`config.mk`:
```
export PLATFORM = asap7
export DESIGN_NAME = btn_cmd_sched
export DESIGN_NICKNAME = d
export VERILOG_FILES = /design/src/rtl/btn_cmd_sched.sv
export SDC_FILE = /design/constraint.sdc
export NUM_CORES = 1
export LEC_CHECK = 0
export BUFFER_PORTS_ARGS = -buffer_cell BUFx4_ASAP7_75t_R
export CAP_MARGIN = 25
export CORE_AREA = 3 3 7.9 11.7
export CORNER = TC
export DETAILED_ROUTE_END_ITERATION = 8
export DIE_AREA = 0 0 10.9 14.7
export GPL_TIMING_DRIVEN = 1
export HOLD_SLACK_MARGIN = 5.0
export PLACE_DENSITY_LB_ADDON = 0.12
export SKIP_CTS_REPAIR_TIMING = 1
export SYNTH_ARGS = -nofsm -noshare
export SYNTH_HDL_FRONTEND = slang
export SYNTH_SLANG_ARGS = --single-unit
export TNS_END_PERCENT = 100
```
`constraint.sdc`:
```
# times in ps, capacitances in fF
create_clock -name CLK100HZ -period 510 [get_ports CLK100HZ]
set_clock_uncertainty 5 [all_clocks]
set_input_delay 25.5 -clock CLK100HZ [delete_from_list [all_inputs] [get_ports CLK100HZ]]
set_output_delay 25.5 -clock CLK100HZ [all_outputs]
set_load 2 [all_outputs]
```
`src/rtl/btn_cmd_sched.sv`:
```
// btn_cmd_sched
//   Command scheduler between the debounced push buttons and the alarm-clock
//   control logic. It turns held button levels into single-cycle command
//   pulses, lets one button own the command channel at a time, and produces
//   hold-to-auto-repeat pulses (first repeat after HOLD_TICKS, then every
//   REPEAT_TICKS cycles).
//
// Ports
//   CLK100HZ    in   100 Hz system tick clock, rising edge
//   rst_n       in   asynchronous active-low reset
//   enable      in   low forces the scheduler idle with no commands
//   btn_in      in   N_BTN debounced button levels, active high
//   cmd_valid   out  single-cycle command strobe
//   cmd_id      out  index of the owning button (valid with cmd_valid)
//   cmd_repeat  out  0 = initial press, 1 = auto-repeat
//   busy        out  high while a button owns the channel
//   long_press  out  only with BTN_LONG_PRESS_EN defined: one-cycle pulse
//                    coincident with the first repeat pulse of a hold
//
// Optional feature macro: BTN_LONG_PRESS_EN
module btn_cmd_sched #(
  parameter int N_BTN        = 4,
  parameter int ID_W         = 2,
  parameter int HOLD_TICKS   = 100,
  parameter int REPEAT_TICKS = 20,
  parameter int CNT_W        = 8
) (
  input  logic             CLK100HZ,
  input  logic             rst_n,
  input  logic             enable,
  input  logic [N_BTN-1:0] btn_in,
  output logic             cmd_valid,
  output logic [ID_W-1:0]  cmd_id,
  output logic             cmd_repeat,
  output logic             busy
`ifdef BTN_LONG_PRESS_EN
  ,
  output logic             long_press
`endif
);

  typedef enum logic [1:0] {IDLE, HOLD, REPEAT} state_t;

  localparam logic [CNT_W-1:0] HOLD_LAST   = CNT_W'(HOLD_TICKS - 1);
  localparam logic [CNT_W-1:0] REPEAT_LAST = CNT_W'(REPEAT_TICKS - 1);

  state_t            state, state_nx;
  logic [ID_W-1:0]   owner, owner_nx;
  logic [CNT_W-1:0]  cnt, cnt_nx;
  logic [N_BTN-1:0]  prev;
  logic [N_BTN-1:0]  rise;
  logic [ID_W-1:0]   first_idx;
  logic              owner_held;
  logic              fire, fire_repeat, first_repeat;
  logic              valid_nx, repeat_nx;
  logic [ID_W-1:0]   id_nx;
  logic              long_nx;

  assign rise       = btn_in & ~prev;
  assign owner_held = btn_in[owner];

  // Lowest set index of rise wins; scanning downwards lets the lowest overwrite.
  always_comb begin
    first_idx = '0;
    for (int i = N_BTN - 1; i >= 0; i--) begin
      if (rise[i]) first_idx = ID_W'(i);
    end
  end

  // State register plus registered outputs. prev resets to all ones so that a
  // button already held when reset releases needs a fresh press to fire.
  always_ff @(posedge CLK100HZ or negedge rst_n) begin
    if (!rst_n) begin
      state      <= IDLE;
      owner      <= '0;
      cnt        <= '0;
      prev       <= '1;
      cmd_valid  <= 1'b0;
      cmd_id     <= '0;
      cmd_repeat <= 1'b0;
      busy       <= 1'b0;
`ifdef BTN_LONG_PRESS_EN
      long_press <= 1'b0;
`endif
    end else begin
      state      <= state_nx;
      owner      <= owner_nx;
      cnt        <= cnt_nx;
      prev       <= btn_in;
      cmd_valid  <= valid_nx;
      cmd_id     <= id_nx;
      cmd_repeat <= repeat_nx;
      busy       <= (state_nx != IDLE);
`ifdef BTN_LONG_PRESS_EN
      long_press <= long_nx;
`endif
    end
  end

  // Next-state logic. Release is tested before the counter terminal count so
  // a release on the firing edge suppresses the pulse.
  always_comb begin
    state_nx     = state;
    owner_nx     = owner;
    cnt_nx       = cnt;
    fire         = 1'b0;
    fire_repeat  = 1'b0;
    first_repeat = 1'b0;
    if (!enable) begin
      state_nx = IDLE;
      cnt_nx   = '0;
    end else begin
      case (state)
        IDLE: begin
          if (rise != '0) begin
            owner_nx = first_idx;
            cnt_nx   = '0;
            state_nx = HOLD;
            fire     = 1'b1;
          end
        end
        HOLD: begin
          if (!owner_held) begin
            state_nx = IDLE;
            cnt_nx   = '0;
          end else if (cnt == HOLD_LAST) begin
            fire         = 1'b1;
            fire_repeat  = 1'b1;
            first_repeat = 1'b1;
            cnt_nx       = '0;
            state_nx     = REPEAT;
          end else begin
            cnt_nx = cnt + 1'b1;
          end
        end
        REPEAT: begin
          if (!owner_held) begin
            state_nx = IDLE;
            cnt_nx   = '0;
          end else if (cnt == REPEAT_LAST) begin
            fire        = 1'b1;
            fire_repeat = 1'b1;
            cnt_nx      = '0;
          end else begin
            cnt_nx = cnt + 1'b1;
          end
        end
        default: begin
          state_nx = IDLE;
          cnt_nx   = '0;
        end
      endcase
    end
  end

  // Next output values; cmd_id and cmd_repeat hold between pulses.
  always_comb begin
    valid_nx  = fire;
    id_nx     = fire ? owner_nx : cmd_id;
    repeat_nx = fire ? fire_repeat : cmd_repeat;
    long_nx   = first_repeat;
  end

`ifndef BTN_LONG_PRESS_EN
  logic unused_long;
  assign unused_long = long_nx;
`endif

endmodule

```
==> Word-level counts from Yosys, hierarchy flattened <==
Cells that the tools add are included.
{ "word_totals": {"register_bits": 21, "latchBits": 0, "mem_bits_rw": 0, "romBits": 0, "inputBits": 7, "output_inout_bits": 5, "wordCells": 51, "n_memories": 0} }
{ "op_classes": {"n_addsub": 1, "mul": 0, "div": 0, "n_lt_le_gt_ge": 1, "eq_ne": 5, "shifts": 0, "muxes": 31, "bitwise": 2, "n_reduce_logical": 3} }
{ "op_table": {"columns": ["op", "n"], "rows": [
  ["8-bit 2-to-1 mux", 6],
  ["2-bit 2-to-1 mux", 12],
  ["8-bit case mux with 3 select lines", 1],
  ["8-bit by 1-bit adder with 8-bit output, second input constant", 1],
  ["8-bit by 5-bit == test with 1-bit output, second input constant", 1],
  ["8-bit by 7-bit == test with 1-bit output, second input constant", 1],
  ["1-bit 2-to-1 mux", 8],
  ["2-bit case mux with 3 select lines", 1],
  ["4-bit AND", 1],
  ["4-bit NOT", 1],
  ["4-bit nonzero test", 1],
  ["2-bit by 3-bit < comparator with 1-bit output, second input constant", 1],
  ["3-bit != test, second input constant", 1],
  ["1-bit case mux with 3 select lines", 1],
  ["1-bit binary-select mux with 2-bit select", 1],
  ["2-bit by 1-bit == test with 1-bit output, second input constant", 1],
  ["2-bit == test, second input constant", 1],
  ["2-bit logical NOT", 1],
  ["1-bit case mux with 2 select lines", 1],
  ["2-bit nonzero test", 1]
]} }

==> Depth between registers and ports, before layout <==
Gate-level depths: netlist of the first run.
{ "logic_depth": {"depth_word": 9, "ltp_mapped": 7, "depth_no_buf": 5} }

==> Least setup slack after synthesis of the first run <==
OpenSTA, ideal clock, no wires.
{ "synth_timing": {"path_kind": "register -> register", "start": "register cnt[2]", "end": "register cnt[7]", "setup_ps": 18.8, "t_arrival_ps": 238.4, "required_time_ps": 486.2, "setup_slack_ps": 247.9, "stages_incl_launch_ff": 6, "path_buffers": 0, "synth_period_minus_slack_ps": 262.1, "path_cell_list": "DFFASRHQNx1 -> OR3x2 -> NOR2x1 -> AND3x2 -> AND5x1 -> AO21x2"} }
{ "synth_between": {"elab_chain_cells": 5, "word_cells_on_any_way": 9, "classes_between": "add/sub (1); eq/ne (2); mux (6)"} }
{ "synth_lines": {"columns": ["item", "line", "rtl"], "rows": [
  ["from (decl)", "49", "logic [CNT_W-1:0] cnt, cnt_nx;"],
  ["from (signal assigned)", "88", "cnt <= cnt_nx;"],
  ["8-bit by 1-bit adder with 8-bit output, or another cell as far along", "133, 145", null],
  ["8-bit 2-to-1 mux, on equally long branches", "140, 126", null],
  ["8-bit 2-to-1 mux, on equally long branches", "137, 123", null],
  ["8-bit case mux with 3 select lines *", "113", "case (state)"],
  ["8-bit 2-to-1 mux *", "109", "if (!enable) begin"]
]} }
Every way passes the cells marked *; elsewhere a longest branch is shown, timed or not.
A chain may end at the register's enable or synchronous reset.

==> Worst setup path after layout of the first run <==
Same ends and word-level chain as after synthesis.

==> qor.csv, run 1 <==
metric,value,unit
htree depth,1,
CTS tree,done,
Core Area,40.68,um^2
number of global-route vias before repair,1259,
#FFs+latches synth,21,
Starting Density,43.73,%
clock tree buffer depth,2,
Seq pwr share,42.1,%
critical-path cell list,OR3x2 -> NOR2x1 -> AND3x2 -> AND5x1 -> AO21x2,
synth warn,1,
crit-path max FO,7,
GPL Wtd Cong,0.4870,
crit start category,register,
Placement Cell Area,21.13,um^2
count of antenna-violating nets left after detailed routing,0,
Via Count,1328,
"setup slack, reg-to-reg",222,ps
Tightest Pin Transition,96.57,ps
switch share,37.63,%
Power per Cell Area,4740,mW/mm^2
Critical Path RT,536,ps
GRT Overall Usage,2.859,%
WHS,14.06,ps
maximum number of pins on one net before global-route repair,22,
Total Wirelength,372,um
FP Rows,31,
syn_area_per_cell,0.1423,um^2
Final Hold Vio Count,0,
TNS Setup,0,ps
Layout area overhead,24.51,%
fin crit period,288.2,ps
Die W,10.90,um
Die Ht,14.70,um
first-pass GRT wire length,592,um
Total Power,105.0,uW
area share of the largest cell type after synthesis,44.75,%
# IOs,12,
Worst R2R End,cnt[7],
gr ovfl total,0,
Min-Delay Path Class,in2reg,
"Seq/Total Area, Yosys",44.75,%
Clk network pwr share,21.2,%
type of the worst setup path,reg2reg,
final setup fails,0,
Worst EP arrival,315,ps
hold endpoint,prev[0],
fin nets,174,
"CTS clk-pin slew, worst paths",35,ps
Crit-path slowest cell,DFFASRHQNx1,
crit share post-route,56.52,%
critical path endpoint category,register,
PortBufs,11,
clock root cell,BUFx2,
Num CTS Buffers,3,
diode count,0,
Worst Hold Launch,btn_in[0],
FMAX,3469,MHz
R2R depth,5,
top post-synthesis cells by area,"DFFASRHQNx1 45%, AND2x2 4.9%, AND4x1 4.6%, INVx1 4.2%, AO21x1 3.9%",
max-cap violations,0,
Static Leak,0.01415,uW
Final Max Slew Viols,0,
Cells after Synth,125,
most area-hungry cell type in the Yosys netlist,DFFASRHQNx1,
Clock Sinks,21,
DIE AREA,160.2,um^2
outcome,completed,
DRC,0,
ratio of cells with drive above 1 in the final layout,28.31,%
post-synthesis cell area,17.79,um^2
P_sw,39.51,uW
Cell variety after synth,29,
unrepaired setup endpoints after global routing,no,
Worst-Skew Late Latency,47,ps
design area,22.15,um^2
Worst VDD drop,0.002162,V
biggest cell delay along the critical path,88,ps
P_int,65.46,uW
"commonest cells after routing, fill and taps aside","21 x DFFASRHQNx1, 21 x TIEHIx1, 17 x INVx1",
Final HPWL DP,291.3,um
Slew HR,69.82,%
drt wl/cell,1.632,um
Vias per Instance,5.825,
initial drt markers,45,
Comb pwr share,36.8,%
reg2reg start,cnt[2],
DR pass1 iterations,4,
worst hold stages,3,
cell usage after synthesis, drive strengths merged:
| library cell | instances |
|---|---|
| OAI22 | 1 |
| OA21 | 2 |
| OR3 | 4 |
| NAND3 | 1 |
| AO32 | 3 |
| NAND2 | 8 |
| INV | 17 |
| NOR2 | 7 |
| AND4 | 8 |
| AO21 | 10 |
| AO22 | 2 |
| OAI21 | 1 |
| AND3 | 9 |
| AO221 | 3 |
| AOI22 | 2 |
| BUF | 4 |
| AOI21 | 3 |
| AO33 | 3 |
| DFFASRHQN | 21 |
| TIEHI | 1 |
| AND2 | 10 |
| AOI211 | 2 |
| AND5 | 3 |
worst max path at each step:
stage	startpoint	to	slack [ps]	cells after the start
after floorplan	cnt[2]	cnt[7]	248	5
after global placement	cnt[2]	cnt[7]	231	5
after detailed placement	cnt[2]	cnt[7]	232	5
after CTS	cnt[2]	cnt[7]	225	5
after global routing	cnt[2]	cnt[7]	216	5
final	cnt[2]	cnt[7]	222	5
power groups by stage:
stage	combinational (uW)	sequential (uW)	clock (uW)
after floorplan	31.0	44.9	0
after global placement	37.2	45.3	0
after detailed placement	37.6	45.5	0
after CTS	37.7	44.2	22.9
after global routing	41.1	44.5	23.7
final	38.6	44.2	22.2
worst max-delay path: cells and delay by family (launching register included):
family,cells,cell delay [ps]
flip-flops,1,88
AO/OA/AOI/OAI,1,19
AND/OR/NAND/NOR,4,158
per-layer routing:
metal | vias up | global-route usage (%) | wire length, um
M3 | 67 | 6.580 | 216
M6 | 0 | 0 | 0
M4 | 13 | 0.6136 | 19
M7 | - | 0 | 0
M1 | 512 | - | -
M2 | 736 | 5.091 | 115
M5 | 0 | 1.432 | 20
metrics by stage:
step                utilization [%]  setup WS (ps)  cells
global route                  54.44          215.9    228
floorplan                         -          247.9    145
detailed placement            51.94          231.9    214
CTS                           52.65          225.3    218
finish                        54.44          221.8    228
global placement              51.94          231.1    214
final cells by class:
type                    instances  area (um^2)
repair buffers                 21        1.852
multi-input cells              82        8.573
inverters                      17       0.7436
clock buffers                   4       0.2916
well taps                      62        1.808
fillers                       231        18.53
flip-flops and latches         21        7.961
tie cells                      21       0.9185
cell families after synthesis:
kind of cell | synth area share, %
AOI/OAI and AO/OA | 21.80
buffers and inverters | 6.803
DFF | 44.75
other | 0.2459
and+or+nand+nor | 26.39
flip-flops by register name (all words and copies together) (netlist names):
signal and flops:
cnt 8, prev 4, cmd_id 2, owner 2, state 2, busy 1, cmd_repeat 1, cmd_valid 1
No activity file was read; power rests on OpenSTA's default activity.
==> inputs of run 2 (changes only) <==
==> constraint.sdc (replaced) <==
# times in ps, capacitances in fF
create_clock -name CLK100HZ -period 270 [get_ports CLK100HZ]
set_clock_uncertainty 5 [all_clocks]
set_input_delay 13.5 -clock CLK100HZ [delete_from_list [all_inputs] [get_ports CLK100HZ]]
set_output_delay 13.5 -clock CLK100HZ [all_outputs]
set_load 2 [all_outputs]
==> run 2 against run 1 <==
Final cell count up 8.3%. Clock-buffer cell count stayed put. Maximum frequency up 7.6%. Via count is 7.5% higher. Routed wire length rose by 9.4%. Core utilization grew 4.2 points. Clock power is 93% higher. Combinational power up 120%. Die area is the same. Design area grew 7.8%. Critical path type unchanged. Highest routed layer unchanged.
==> qor.csv, run 2 (synthesized netlist as in run 1, its figures left out) <==
metric,value,unit,change
dpl ws,1.466,ps,was 231.9 ps
busiest grt layer,M3,,unchanged
"CTS clk-pin slew, worst paths",35,ps,about the same
cell repeated most along the worst path,OR3x1,,
# IOs,12,,unchanged
Core Area,40.68,um^2,unchanged
Via Count,1427,,"was 1,328"
htree depth,1,,unchanged
ratio of cells with drive above 1 in the final layout,36.76,%,was 28.31%
count of antenna-violating nets left after detailed routing,0,,unchanged
crit-path max FO,5,,was 7
R2R depth,5,,unchanged
Num CTS Buffers,3,,unchanged
WL M4,20,um,was 19 um
Total Wirelength,407,um,was 372 um
Layout area overhead,34.18,%,was 24.51%
number of global-route vias before repair,1309,,"was 1,259"
P_int,132.3,uW,was 65.46 uW
DR pass1 iterations,2,,was 4
Placed Cells,226,,was 214
WL M2,133,um,was 115 um
Starting Density,43.73,%,unchanged
first-pass GRT wire length,616,um,was 592 um
diode count,0,,unchanged
Final Hold Vio Count,0,,unchanged
critical path endpoint category,register,,unchanged
GRT M2 Usage,5.392,%,was 5.091%
DIE AREA,160.2,um^2,unchanged
clock root cell,BUFx2,,unchanged
max-cap violations,0,,unchanged
"commonest cells after routing, fill and taps aside","21 x DFFASRHQNx1, 21 x TIEHIx1, 18 x BUFx2",,"was 21 x DFFASRHQNx1, 21 x TIEHIx1, 17 x INVx1"
GRT Overall Usage,3.008,%,was 2.859%
critical path launch point,cnt[2],,unchanged
outcome,completed,,unchanged
Static Leak,0.01703,uW,was 0.01415 uW
Largest Register,cnt,,unchanged
Post-Layout Cell Count,247,,was 228
Clk network pwr share,20.3,%,was 21.2%
Seq pwr share,39.2,%,was 42.1%
Final HPWL DP,302.3,um,was 291.3 um
GPL Wtd Cong,0.5031,,was 0.4870
Total Power,211.0,uW,was 105.0 uW
Min-Delay Path Class,in2async,,was in2reg
drt wl/cell,1.648,um,was 1.632 um
unrepaired setup endpoints after global routing,yes,,was no
biggest cell delay along the critical path,80,ps,was 88 ps
final setup fails,0,,unchanged
GR Util M3,6.899,%,was 6.580%
fin crit period,267.9,ps,was 288.2 ps
Die Ht,14.70,um,unchanged
biggest registers after layout,"cnt (8), prev (4)",,unchanged
P_sw,78.70,uW,was 39.51 uW
clock tree buffer depth,2,,unchanged
Power per Cell Area,8842,mW/mm^2,was 4740 mW/mm^2
switch share,37.29,%,was 37.63%
M3 WL post-DR,233,um,was 216 um
crit start category,register,,unchanged
Crit-path slowest cell,DFFASRHQNx1,,unchanged
final worst setup slack,2.055,ps,was 221.8 ps
crit share post-route,99.24,%,was 56.52%
max reg flops,8,,unchanged
FP Rows,31,,unchanged
Final Max Slew Viols,0,,unchanged
Clock Sinks,21,,unchanged
Tightest Pin Transition,100.2,ps,was 96.57 ps
initial drt markers,46,,was 45
PortBufs,11,,unchanged
Worst EP arrival,294,ps,was 315 ps
Slew HR,68.70,%,was 69.82%
final core occ,58.67,%,was 54.44%
fin nets,193,,was 174
Vias per Instance,5.777,,was 5.825
Worst-Skew Late Latency,48,ps,was 47 ps
FMAX,3732,MHz,was 3469 MHz
Worst VDD drop,0.003100,V,was 0.002162 V
Critical Path RT,296,ps,was 536 ps
GR Util M4,0.6136,%,unchanged
Die W,10.90,um,unchanged
gr ovfl total,0,,unchanged
critical-path cell list,OR3x2 -> OR3x1 -> OR3x1 -> NAND2x1 -> AND3x1,,was OR3x2 -> NOR2x1 -> AND3x2 -> AND5x1 -> AO21x2
maximum number of pins on one net before global-route repair,22,,unchanged
DRC,0,,unchanged
type of the worst setup path,reg2reg,,unchanged
CTS tree,done,,unchanged
reg2reg start,cnt[2],,unchanged
Comb pwr share,40.5,%,was 36.8%
[run 2: cell count changes in the layout (fill, tap and decap cells not counted), sizes merged]
cell  delta
BUF     +19
[run 2: path summary, 6_finish.rpt]
path / endpoint / slack (ps)
max: cnt[6] / 2
min: cnt[2] / 6
max reg2reg: cnt[6] / 2
min reg2reg: cmd_repeat / 64
max in group asynchronous: prev[0] / 201
min in group CLK100HZ: prev[0] / 17
[run 2: routing by layer]
layer,up-vias,part of all wire [%]
M1,550,-
M2,806,33
M3,58,57
M4,13,4.9
M5,0,4.7
M6,0,0
M7,-,0
[run 2: layout make-up]
cell class | count | area [um^2]
Clock buffer | 4 | 0.2916
Inverter | 17 | 0.7436
Timing Repair Buffer | 40 | 3.455
Tap cell | 62 | 1.808
Sequential cell | 21 | 7.961
Multi-Input combinational cell | 82 | 8.690
Fill cell | 251 | 16.81
Tie cell | 21 | 0.9185
[run 2: critical path: cells and delay by family (launching register included)]
family / cells / cell delay, ps
flops: 1 / 80
simple gates: 5 / 165
[run 2: through the flow]
step	setup TNS, ps	area, um^2	hold slack (ps)
final	0	23.87	6.443
after global routing	-3.904	23.87	6.744
after CTS	-8.188	22.47	-38.07
after detailed placement	0	22.18	20.83
after global placement	0	22.18	20.65
after floorplan	0	18.66	-18.17
[run 2: power groups by stage]
stage	Clock, uW	Combinational, uW	Sequential, uW
after CTS	43.8	77.1	83.2
after floorplan	0	58.5	84.8
after global placement	0	76.4	85.2
final	42.9	85.5	82.6
after global routing	46.9	90.5	83.3
after detailed placement	0	77.0	85.5
==> inputs of run 3 (changes only) <==
==> constraint.sdc (replaced) <==
# times in ps, capacitances in fF
create_clock -name CLK100HZ -period 326 [get_ports CLK100HZ]
set_clock_uncertainty 5 [all_clocks]
set_input_delay 16.3 -clock CLK100HZ [delete_from_list [all_inputs] [get_ports CLK100HZ]]
set_output_delay 16.3 -clock CLK100HZ [all_outputs]
set_load 2 [all_outputs]
==> run 3 against run 2 <==
Worst hold slack gained 2.7 ps. Total power shrank 22%. Clock-buffer cell count is the same. Via count shrank 6.9%. Routed wire length shrank 6.9%. Clock power shrank 18%. Global-route usage shrank 0.16 points. Core utilization shrank 3.5 points. Critical path type unchanged. Largest power group is now sequential cells. Highest routed layer unchanged.
==> qor.csv, run 3 (synthesized netlist as in run 1, its figures left out) <==
metric,value,unit,change
"commonest cells after routing, fill and taps aside","21 x DFFASRHQNx1, 21 x TIEHIx1, 18 x BUFx2",,unchanged
DR pass1 iterations,2,,unchanged
Static Leak,0.01442,uW,was 0.01703 uW
Filler cells,232,,was 251
Worst EP arrival,314,ps,was 294 ps
clock tree buffer depth,2,,unchanged
Slew HR,68.50,%,was 68.70%
fin nets,178,,was 193
type of the worst setup path,reg2reg,,unchanged
first-pass GRT wire length,589,um,was 616 um
P_int,103.0,uW,was 132.3 uW
crit-path max FO,7,,was 5
DRC,0,,unchanged
Via Count,1329,,"was 1,427"
Final Hold Vio Count,0,,unchanged
Die Ht,14.70,um,unchanged
Worst-Skew Late Latency,47,ps,was 48 ps
Vias per Instance,5.728,,was 5.777
Final HPWL DP,294,um,was 302.3 um
count of antenna-violating nets left after detailed routing,0,,unchanged
ratio of cells with drive above 1 in the final layout,30.00,%,was 36.76%
outcome,completed,,unchanged
Comb pwr share,37.1,%,was 40.5%
Total Wirelength,379,um,was 407 um
Clock Sinks,21,,unchanged
Final Max Slew Viols,0,,unchanged
P_sw,62.46,uW,was 78.70 uW
dpl ws,48.61,ps,was 1.466 ps
TNS Setup,0,ps,unchanged
Critical Path RT,352,ps,was 296 ps
number of global-route vias before repair,1207,,"was 1,309"
Tightest Pin Transition,100.8,ps,was 100.2 ps
Die W,10.90,um,unchanged
Num CTS Buffers,3,,unchanged
CTS tree,done,,unchanged
diode count,0,,unchanged
initial drt markers,46,,unchanged
Power per Cell Area,7375,mW/mm^2,was 8842 mW/mm^2
switch share,37.74,%,was 37.29%
maximum number of pins on one net before global-route repair,22,,unchanged
FMAX,3480,MHz,was 3732 MHz
fin crit period,287.4,ps,was 267.9 ps
Largest Register,cnt,,unchanged
design area,22.44,um^2,was 23.87 um^2
unrepaired setup endpoints after global routing,no,,was yes
Layout area overhead,26.14,%,was 34.18%
final worst setup slack,38.63,ps,was 2.055 ps
max-cap violations,0,,unchanged
final setup fails,0,,unchanged
FP Rows,31,,unchanged
PortBufs,11,,unchanged
"CTS clk-pin slew, worst paths",36,ps,was 35 ps
DIE AREA,160.2,um^2,unchanged
clock root cell,BUFx2,,unchanged
biggest registers after layout,"cnt (8), prev (4)",,unchanged
Worst VDD drop,0.002817,V,was 0.003100 V
crit start category,register,,unchanged
GRT Overall Usage,2.850,%,was 3.008%
htree depth,1,,unchanged
critical path endpoint category,register,,unchanged
GPL Wtd Cong,0.4894,,was 0.5031
# IOs,12,,unchanged
max reg flops,8,,unchanged
Clk network pwr share,21.2,%,was 20.3%
drt wl/cell,1.634,um,was 1.648 um
gr ovfl total,0,,unchanged
Placement Cell Area,21.13,um^2,was 22.18 um^2
Seq pwr share,41.7,%,was 39.2%
Starting Density,43.73,%,unchanged
Min-Delay Path Class,in2async,,unchanged
Core Area,40.68,um^2,unchanged
crit share post-route,88.15,%,was 99.24%
==> run 3: cell type report <==
| class | instances | area (um^2) | area share (%) |
|---|---|---|---|
| Clock buffer | 4 | 0.2916 | 1.300 |
| Inverter | 17 | 0.7436 | 3.314 |
| Multi-Input combinational cell | 82 | 8.573 | 38.21 |
| Sequential cell | 21 | 7.961 | 35.48 |
| Tap cell | 62 | 1.808 | 8.057 |
| Tie cell | 21 | 0.9185 | 4.094 |
| Timing Repair Buffer | 25 | 2.143 | 9.552 |
==> run 3: path summary, 6_finish.rpt <==
path / depth (start not counted) / slack, ps / startpoint / to
max: 5 / 39 / cnt[2] / cnt[7]
min: 3 / 9 / rst_n / cnt[6]
max reg2reg: 5 / 39 / cnt[2] / cnt[7]
min reg2reg: 3 / 64 / cmd_id[0] / cmd_id[0]
max in group asynchronous: 3 / 252 / rst_n / prev[0]
min in group CLK100HZ: 4 / 22 / btn_in[0] / prev[0]
==> run 3: critical path, cell delays in order (launching register included) <==
cell	delay, ps
DFFASRHQNx1	89
OR3x2	51
NOR2x1	24
AND3x2	39
AND5x1	44
AO21x2	19
==> run 3: per-stage QoR <==
step	power [uW]	hold slack, ps	instances	util [%]
final	165.5	9.133	232	55.16
after floorplan	118.7	-15.37	145	-
after CTS	163.7	-34.14	218	52.65
after global routing	172.1	10.33	232	55.16
after global placement	129.1	23.41	214	51.94
after detailed placement	130.0	23.51	214	51.94
==> run 3: power by group through the flow <==
| stage | clock network [uW] | logic (uW) | registers (uW) |
|---|---|---|---|
| after floorplan | 0 | 48.5 | 70.2 |
| after global placement | 0 | 58.2 | 70.9 |
| after detailed placement | 0 | 58.9 | 71.1 |
| after CTS | 35.6 | 59.0 | 69.2 |
| after global routing | 37.3 | 65.1 | 69.6 |
| final | 35.1 | 61.3 | 69.1 |
==> run 3: metal layers <==
metal,vias up,global-route usage (%),share of wire [%],wire (um)
M4,11,0.6136,4.7,18
M1,520,-,-,-
M5,0,1.281,3.2,12
M2,734,5.177,33,125
M7,-,0,0,0
M3,64,6.580,59,222
M6,0,0,0,0
